==> src/rtl/seg7_timer_display.sv <==
// Four-digit BCD up/down timer with run/pause/clear control and a multiplexed
// seven-segment display driver; all tick and button inputs are synchronised into clk.
module seg7_timer_display #(
    parameter bit SEG_ACTIVE_LOW = 1'b1,
    parameter bit AN_ACTIVE_LOW  = 1'b1,
    parameter bit BLANK_LEADING  = 1'b1
) (
    input  logic        clk,
    input  logic        rst,
    input  logic        clk_2Hz,
    input  logic        clk_1kHz,
    input  logic        start_stop,
    input  logic        clear,
    input  logic        up_down,
    output logic [6:0]  seg,
    output logic        dp,
    output logic [3:0]  an,
    output logic [15:0] bcd,
    output logic        running,
    output logic        done
);

    typedef enum logic [1:0] {
        ST_IDLE  = 2'd0,
        ST_RUN   = 2'd1,
        ST_PAUSE = 2'd2
    } state_t;

    localparam logic [6:0] SEG_OFF = SEG_ACTIVE_LOW ? 7'h7F : 7'h00;
    localparam logic       DP_OFF  = SEG_ACTIVE_LOW ? 1'b1 : 1'b0;
    localparam logic [3:0] AN_OFF  = AN_ACTIVE_LOW ? 4'hF : 4'h0;

    // Bit order of the synchroniser vectors: {clear, start_stop, clk_1kHz, clk_2Hz}
    logic [3:0]  sync1_q, sync2_q, sync3_q;
    logic        ud1_q, ud2_q;
    logic [3:0]  pulse_s;
    logic        tick2_s, tick1k_s, start_p_s, clear_p_s;

    state_t      state_q, state_d;
    logic [15:0] cnt_q, cnt_d;
    logic        running_q, running_d;
    logic        done_q, done_d;

    logic [1:0]  idx_q, idx_d;
    logic [6:0]  seg_q, seg_d;
    logic [3:0]  an_q, an_d;
    logic        dp_q, dp_d;
    logic [3:0]  digit_s;
    logic        upper_zero_s;
    logic [6:0]  seg_raw_s;
    logic [3:0]  an_raw_s;
    logic        dp_raw_s;

    function automatic logic [15:0] bcd_inc(input logic [15:0] v);
        logic [15:0] r;
        logic        c;
        r = v;
        c = 1'b1;
        for (int k = 0; k < 4; k++) begin
            if (c) begin
                if (v[4*k +: 4] >= 4'd9) begin
                    r[4*k +: 4] = 4'd0;
                    c           = 1'b1;
                end else begin
                    r[4*k +: 4] = v[4*k +: 4] + 4'd1;
                    c           = 1'b0;
                end
            end else begin
                r[4*k +: 4] = v[4*k +: 4];
            end
        end
        return r;
    endfunction

    function automatic logic [15:0] bcd_dec(input logic [15:0] v);
        logic [15:0] r;
        logic        b;
        r = v;
        b = 1'b1;
        for (int k = 0; k < 4; k++) begin
            if (b) begin
                if (v[4*k +: 4] == 4'd0) begin
                    r[4*k +: 4] = 4'd9;
                    b           = 1'b1;
                end else if (v[4*k +: 4] > 4'd9) begin
                    r[4*k +: 4] = 4'd9;
                    b           = 1'b0;
                end else begin
                    r[4*k +: 4] = v[4*k +: 4] - 4'd1;
                    b           = 1'b0;
                end
            end else begin
                r[4*k +: 4] = v[4*k +: 4];
            end
        end
        return r;
    endfunction

    // Segment pattern {g,f,e,d,c,b,a}, 1 = lit
    function automatic logic [6:0] seg_decode(input logic [3:0] d);
        logic [6:0] p;
        case (d)
            4'd0:    p = 7'h3F;
            4'd1:    p = 7'h06;
            4'd2:    p = 7'h5B;
            4'd3:    p = 7'h4F;
            4'd4:    p = 7'h66;
            4'd5:    p = 7'h6D;
            4'd6:    p = 7'h7D;
            4'd7:    p = 7'h07;
            4'd8:    p = 7'h7F;
            4'd9:    p = 7'h6F;
            default: p = 7'h00;
        endcase
        return p;
    endfunction

    // Input synchronisers and edge-detect history
    always_ff @(posedge clk or negedge rst) begin
        if (!rst) begin
            sync1_q <= 4'b0000;
            sync2_q <= 4'b0000;
            sync3_q <= 4'b0000;
            ud1_q   <= 1'b0;
            ud2_q   <= 1'b0;
        end else begin
            sync1_q <= {clear, start_stop, clk_1kHz, clk_2Hz};
            sync2_q <= sync1_q;
            sync3_q <= sync2_q;
            ud1_q   <= up_down;
            ud2_q   <= ud1_q;
        end
    end

    assign pulse_s   = sync2_q & ~sync3_q;
    assign tick2_s   = pulse_s[0];
    assign tick1k_s  = pulse_s[1];
    assign start_p_s = pulse_s[2];
    assign clear_p_s = pulse_s[3];

    // Control FSM and counter state register
    always_ff @(posedge clk or negedge rst) begin
        if (!rst) begin
            state_q   <= ST_IDLE;
            cnt_q     <= 16'h0000;
            running_q <= 1'b0;
            done_q    <= 1'b0;
        end else begin
            state_q   <= state_d;
            cnt_q     <= cnt_d;
            running_q <= running_d;
            done_q    <= done_d;
        end
    end

    // Next state and count: clear beats start, start beats the count tick
    always_comb begin
        state_d = state_q;
        cnt_d   = cnt_q;
        done_d  = 1'b0;
        if (clear_p_s) begin
            state_d = ST_IDLE;
            cnt_d   = 16'h0000;
        end else if (start_p_s) begin
            case (state_q)
                ST_IDLE:  state_d = ST_RUN;
                ST_RUN:   state_d = ST_PAUSE;
                ST_PAUSE: state_d = ST_RUN;
                default:  state_d = ST_IDLE;
            endcase
        end else if (tick2_s && (state_q == ST_RUN)) begin
            if (ud2_q) begin
                cnt_d = bcd_inc(cnt_q);
            end else if ((cnt_q == 16'h0000) || (cnt_q == 16'h0001)) begin
                cnt_d   = 16'h0000;
                done_d  = 1'b1;
                state_d = ST_IDLE;
            end else begin
                cnt_d = bcd_dec(cnt_q);
            end
        end else begin
            state_d = state_q;
        end
        running_d = (state_d == ST_RUN);
    end

    // Display source selection, blanking and polarity
    always_comb begin
        digit_s      = 4'd0;
        upper_zero_s = 1'b0;
        case (idx_q)
            2'd0: begin
                digit_s      = cnt_q[3:0];
                upper_zero_s = 1'b0;
            end
            2'd1: begin
                digit_s      = cnt_q[7:4];
                upper_zero_s = (cnt_q[15:4] == 12'h000);
            end
            2'd2: begin
                digit_s      = cnt_q[11:8];
                upper_zero_s = (cnt_q[15:8] == 8'h00);
            end
            2'd3: begin
                digit_s      = cnt_q[15:12];
                upper_zero_s = (cnt_q[15:12] == 4'h0);
            end
            default: begin
                digit_s      = 4'd0;
                upper_zero_s = 1'b0;
            end
        endcase
        if (BLANK_LEADING && upper_zero_s) begin
            seg_raw_s = 7'h00;
        end else begin
            seg_raw_s = seg_decode(digit_s);
        end
        an_raw_s = 4'b0001 << idx_q;
        dp_raw_s = (idx_q == 2'd0) && running_q;
        seg_d    = SEG_ACTIVE_LOW ? ~seg_raw_s : seg_raw_s;
        an_d     = AN_ACTIVE_LOW ? ~an_raw_s : an_raw_s;
        dp_d     = SEG_ACTIVE_LOW ? ~dp_raw_s : dp_raw_s;
        idx_d    = idx_q + 2'd1;
    end

    // Display registers advance only on the scan tick
    always_ff @(posedge clk or negedge rst) begin
        if (!rst) begin
            idx_q <= 2'd0;
            seg_q <= SEG_OFF;
            an_q  <= AN_OFF;
            dp_q  <= DP_OFF;
        end else if (tick1k_s) begin
            idx_q <= idx_d;
            seg_q <= seg_d;
            an_q  <= an_d;
            dp_q  <= dp_d;
        end else begin
            idx_q <= idx_q;
            seg_q <= seg_q;
            an_q  <= an_q;
            dp_q  <= dp_q;
        end
    end

    assign seg     = seg_q;
    assign an      = an_q;
    assign dp      = dp_q;
    assign bcd     = cnt_q;
    assign running = running_q;
    assign done    = done_q;

endmodule

==> config.mk <==
export PLATFORM = asap7
export DESIGN_NAME = seg7_timer_display
export DESIGN_NICKNAME = d
export VERILOG_FILES = /design/src/rtl/seg7_timer_display.sv
export SDC_FILE = /design/constraint.sdc
export NUM_CORES = 1
export LEC_CHECK = 0
export ABC_AREA = 1
export BUFFER_PORTS_ARGS = -buffer_cell BUFx3_ASAP7_75t_R
export CAP_MARGIN = 5
export CORE_MARGIN = 3
export CORE_UTILIZATION = 30
export CORNER = WC
export CTS_CLUSTER_SIZE = 16
export DETAILED_ROUTE_END_ITERATION = 10
export GPL_ROUTABILITY_DRIVEN = 1
export SETUP_SLACK_MARGIN = 30.0
export SYNTH_ARGS = -nofsm -noshare
export SYNTH_HDL_FRONTEND = slang
export SYNTH_SLANG_ARGS = --single-unit
==> constraint.sdc <==
# times in ps, capacitances in fF
create_clock -name clk -period 530 [get_ports clk]
set_input_delay 53 -clock clk [delete_from_list [all_inputs] [get_ports clk]]
set_output_delay 53 -clock clk [all_outputs]
set_load 10 [all_outputs]
==> results of run 1 <==
## layout make-up
| cell class | instances | area [um2] |
|---|---|---|
| clock buffer | 7 | 0.8602 |
| clock inverter | 1 | 0.07290 |
| fill | 834 | 104.6 |
| inverter | 69 | 3.208 |
| multi-input combinational | 248 | 27.29 |
| sequential | 48 | 18.20 |
| tap | 94 | 2.741 |
| tie | 48 | 2.100 |
| timing repair buffer | 58 | 4.753 |
## final timing paths
| kind | start | endpoint | slack [ps] |
|---|---|---|---|
| worst min register to register | sync1_q[3] | sync2_q[3] | 67 |
| max in group asynchronous | rst | seg[4] | 413 |
| worst max register to register | bcd[9] | bcd[15] | 51 |
| worst max-delay path | bcd[9] | bcd[15] | 51 |
| worst min-delay path | rst | sync3_q[1] | 3 |
| min in group clk | clear | sync1_q[3] | 13 |
## synthesized netlist by cell type (all sizes together) (9+ instances only)
| cell | number |
|---|---|
| NOR3 | 9 |
| NOR2 | 46 |
| OAI21 | 27 |
| BUF | 11 |
| AOI21 | 19 |
| INV | 69 |
| OA21 | 12 |
| AO21 | 17 |
| AND2 | 16 |
| NAND3 | 15 |
| DFFASRHQN | 48 |
| NAND2 | 59 |
## power by group through the flow
stage | sequential (uW) | combinational [uW] | clock (uW)
2_1_floorplan | 124 | 369 | 0
3_3_place_gp | 132 | 413 | 0
3_5_place_dp | 133 | 415 | 0
4_1_cts | 130 | 417 | 52.5
5_1_grt | 132 | 434 | 54.9
6_report | 130 | 411 | 50.8
## cell families (layout without fill, tap and decap cells)
group                  after synthesis  in the layout  share of synthesized area (%)
AND/OR/NAND/NOR                    153            153                          32.31
flip-flops                          48             48                          36.26
buffers and inverters               80            135                          9.268
other                                1             48                        0.08716
AO/OA/AOI/OAI                       87             87                          19.52
XOR/XNOR                             8              8                          2.557
## critical path, cell delays in order, from the launching register on
cell and delay, ps:
DFFASRHQNx1 135, NAND2x2 52, NOR2x2 36, NAND2x2 32, OAI21x1 56, INVx3 32
NAND2x2 33, INVx4 24, OAI21x1 21, NAND2x2 24
## metrics by stage
step / cells / instance area, um2 / hold WS (ps)
6_report: 573 / 59.22 / 3.036
5_1_grt: 573 / 59.22 / 5.332
4_1_cts: 573 / 59.22 / 5.535
3_5_place_dp: 555 / 57.56 / 57.84
3_3_place_gp: 555 / 57.56 / 57.71
2_1_floorplan: 424 / 52.24 / 10.16
## flip-flops by register name (all words and copies together) (netlist names), 2 cells and up
register	count
sync3_q	4
seg	7
idx_q	2
sync1_q	4
state_q	2
an	4
sync2_q	4
bcd	16
## metal layers
layer,wire (um),vias to the layer above,GRT usage (%)
M3,505,134,7.262
M5,35,0,1.114
M1,-,1333,-
M2,381,1833,7.057
M7,0,-,0
M4,73,25,1.281
M6,0,0,0
## layout by cell type (no fill, tap or decap), types with 5 or more instances in the layout
cell type / instances
BUFx3: 36
AOI21x1: 19
AOI22x1: 5
BUFx4: 5
AND2x2: 16
OA21x2: 12
AO21x1: 17
XOR2x2: 8
NAND3x1: 15
OAI21x1: 27
TIEHIx1: 48
NOR3x1: 9
OAI22x1: 5
NAND2x2: 11
INVx1: 59
NOR2x2: 7
INVx2: 8
BUFx2: 22
DFFASRHQNx1: 48
NAND2x1: 48
NOR2x1: 39
==> impl_results.md, run 1 <==
* Status: completed
* GRT Overall Usage at 3.459%
* Clock power frac at 8.6%
* Area leader, netlist: DFFASRHQNx1
* Syn Area/Cell at 0.1331 um2
* Global route total overflow at 0
* Die Ht at 18.93 um
* # H-tree levels at 2
* Largest net degree at the start of global routing at 49
* Pre-CTS setup slack at 58.55 ps
* Routed via count at 3325
* Worst Tran Pin Value at 248.2 ps
* Setup Viol. Count Final at 0
* IO buf count at 36
* Yosys reg bits at 48
* Internal power at 270.6 uW
* Power consumption at 592.3 uW
* Top-area cell type share of the netlist area at 36.26%
* Routed Antenna Nets at 0
* Worst Path Arrival at 536 ps
* Max cap viols at 0
* Slew headroom at 22.44%
* Net Sw Frac at 54.22%
* First-pass GRT wire length at 1601 um
* Logic gate share of total power at 69.5%
* Worst Path Max Fanout at 7
* Period minus WS final at 478.6 ps
* P&R area growth vs syn at 18.01%
* Die width at 18.93 um
* Layout net count at 485
* Area contributors post-synth: DFFASRHQNx1 36%, NAND2x1 8.4%, NOR2x1 6.8%, OAI21x1 6.3%, INVx1 5.1%
* CTS Buf Count at 5
* Post-route DRC at 0
* Crit path kind: flop to flop
* Core Box Area at 163.8 um2
* PD cells at 10000 mW/mm2
* Register area share after synthesis at 36.26%
* Clock transition at the registers of the reported paths at 43 ps
* Netlist Area Pre-Place at 50.18 um2
* Top_reg_cell synth: DFFASRHQNx1
* Seq pwr share at 22.0%
* Die Area at 358.5 um2
* Worst skew pair latency at 87 ps
* N_diodes at 0
* Critical Path RT at 588 ps
* Crit share post-route at 90.30%
* DRT Pass-1 Iters at 6
* Number of global-route vias before repair at 3171
* DR vias/cell at 5.803
* Final hold vios at 0
* Fin util at 36.16%
* CTS max path bufs at 2
* Routed WL at 995 um
* CTS sink count at 48
* Fin. max-slew vios at 0
* Yosys warnings at 1
* Fraction of layout cells with a size suffix above 1 at 27.77%
* Dpl hpwl at 830.6 um
* Rows at 47
* Pleak at 0.5394 uW
* Syn Inst Count at 377
* Startpoint Class: flop
* Net switching power at 321.1 uW
* Ys async rst share at 100.0%
* Number of gates resized after CTS at 0
* CTS root buf: BUFx4
* Setup repair after global routing missed its margin: no
* IO Count at 37
* Worst Reg-to-Reg Cells at 9
* Highest clock rate at 2089 MHz
* Hold buffers post-CTS at 10
* CTS tree: built
* Worst setup margin at 51.41 ps
* Worst hold path type: input pin to asynchronous set/reset pin
* Post-synth cell types at 30
* CP Capture Type: flop
* Final Skew at 6.862 ps
* DR WL/cell at 1.736 um
* GP Congestion at 0.5673
* Setup tns final at 0 ps
* Post-CTS setup buffer count at 0
* Initial Utilization at 30.64%
* DR iter-0 viols at 60
* Peak supply drop at 1.944 mV
(Power assumes the default switching activity.)
==> run 2: changes to the inputs <==
--- a/config.mk
+++ b/config.mk
@@ -8,7 +8,6 @@
 export ABC_AREA = 1
 export BUFFER_PORTS_ARGS = -buffer_cell BUFx3_ASAP7_75t_R
 export CAP_MARGIN = 5
-export CORE_MARGIN = 3
 export CORE_UTILIZATION = 30
 export CORNER = WC
 export CTS_CLUSTER_SIZE = 16
==> run 2 against run 1 <==
Compared with the run above: sequential cell count stayed put; total power decreased by 1.1%; design area decreased by 0.25%; clock power is 6.9% lower; sequential share of layout area up 0.076 points; fmax up 1.4%; utilization down 0.089 points; clock skew fell by 1.7 ps; critical path type unchanged; highest routed layer unchanged.
==> impl_results.md, run 2 (synthesis results as in run 1) <==
* Largest net degree at the start of global routing at 49
* DR WL/cell at 1.596 um
* Setup Viol. Count Final at 0
* PD cells at 9918 mW/mm2
* CP Capture Type: flop
* Dpl hpwl at 750.5 um
* Fraction of layout cells with a size suffix above 1 at 27.62%
* GP Congestion at 0.5546
* Global route total overflow at 0
* Max reg flops at 16
* GRT Overall Usage at 5.382%
* Fin util at 36.07%
* Most common cell after layout, fill and taps aside: INVx1
* P&R area growth vs syn at 17.72%
* Max incr delay on CP at 135 ps
* CTS tree: built
* DRT Pass-1 Iters at 4
* Buf+Inv Stages, Crit Path at 2
* Routed WL at 913 um
* Critical Path RT at 588 ps
* Die Ht at 14.93 um
* Worst hold path type: input pin to asynchronous set/reset pin
* Post-route DRC at 0
* Worst path top cell family by delay: simple AND/OR/NAND/NOR gates
* Crit-path slowest cell: DFFASRHQNx1
* Cell Chain, Critical Path: NAND2x2, NOR2x2, NAND2x2, OAI21x1, INVx3, NAND2x2, INVx4, OAI21x1, NAND2x2
* Crit path kind: flop to flop
* Highest clock rate at 2120 MHz
* Most frequent cells in the layout: 59 x INVx1, 48 x NAND2x1, 48 x DFFASRHQNx1, 48 x TIEHIx1, 39 x NOR2x1
* First-pass GRT wire length at 1558 um
* Slew headroom at 21.99%
* Startpoint Class: flop
* Fin. max-slew vios at 0
* CTS Buf Count at 5
* Pleak at 0.5370 uW
* Final hold vios at 0
* Die Area at 223.0 um2
* Layout net count at 484
* CTS root buf: BUFx4
* Peak supply drop at 2.149 mV
* Number of gates resized after CTS at 0
* Hold Slack at 2.929 ps
* Worst Path Max Fanout at 7
* Worst skew pair latency at 85 ps
* Period minus WS final at 471.8 ps
* N_diodes at 0
* Routed Antenna Nets at 0
* Number of global-route vias before repair at 3179
* DR vias/cell at 5.724
* Clock transition at the registers of the reported paths at 40 ps
* CTS max path bufs at 2
* Max cap viols at 0
* Crit share post-route at 89.01%
* IO buf count at 36
* # H-tree levels at 2
* Routed via count at 3274
* Status: completed
* Most frequent CP cell: NAND2x2
* Worst Tran Pin Value at 249.6 ps
* Setup tns final at 0 ps
* Rows at 47
* Core Box Area at 163.8 um2
* CTS sink count at 48
* Worst Path Arrival at 530 ps
* Final Skew at 5.134 ps
* Initial Utilization at 30.64%
* Setup repair after global routing missed its margin: no
* DR iter-0 viols at 42
* IO Count at 37
* Die width at 14.93 um
* Filler cell count at 843
## run 2: where the power goes
group	internal (uW)	switching, uW	total (uW)
Clock	20.5	26.7	47.3
Sequential	107	23.4	130
Combinational	139	268	408
Total	267	319	586
## run 2: cell type report
cell class                 count  area (um2)  area share [%]
clock buffer                   7      0.7582           1.283
clock inverter                 1     0.08748          0.1481
inverter                      69       3.208           5.429
multi-input combinational    248       27.29           46.20
sequential                    48       18.20           30.80
tap                           94       2.741           4.640
tie                           48       2.100           3.554
timing repair buffer          57       4.695           7.947
## run 2: path summary, 6_finish.rpt
path / end / from / slack, ps / cells past startpoint
min reg2reg: sync2_q[1] / sync1_q[1] / 67 / 1
max in group asynchronous: seg[4] / rst / 415 / 1
min in group clk: sync1_q[0] / clk_2Hz / 13 / 3
max reg2reg: bcd[15] / bcd[8] / 58 / 9
min: sync3_q[1] / rst / 3 / 1
max: bcd[15] / bcd[8] / 58 / 9
## run 2: repair_timing
action                                  4_1_cts  5_1_grt
setup buffers                                 0        0
hold endpoints to repair                      5        0
hold buffers                                 10        0
endpoints found under the setup margin        0        0
## run 2: layer usage
| layer | global-route usage [%] | wire length, um | vias to the layer above |
|---|---|---|---|
| M6 | 0 | 0 | 0 |
| M1 | - | - | 1331 |
| M3 | 11.19 | 465 | 97 |
| M4 | 1.860 | 56 | 27 |
| M2 | 11.69 | 370 | 1819 |
| M5 | 1.351 | 20 | 0 |
| M7 | 0 | 0 | - |
## run 2: stage by stage
stage               cell area, um2  power (uW)  worst slack [ps]  std cells
floorplan                    52.24       492.6             43.34        424
global placement             57.50       540.5             59.92        554
detailed placement           57.50       542.8             57.72        554
CTS                          59.08       591.7             56.83        572
global route                 59.08       613.7             31.79        572
finish                       59.08       585.9             58.23        572
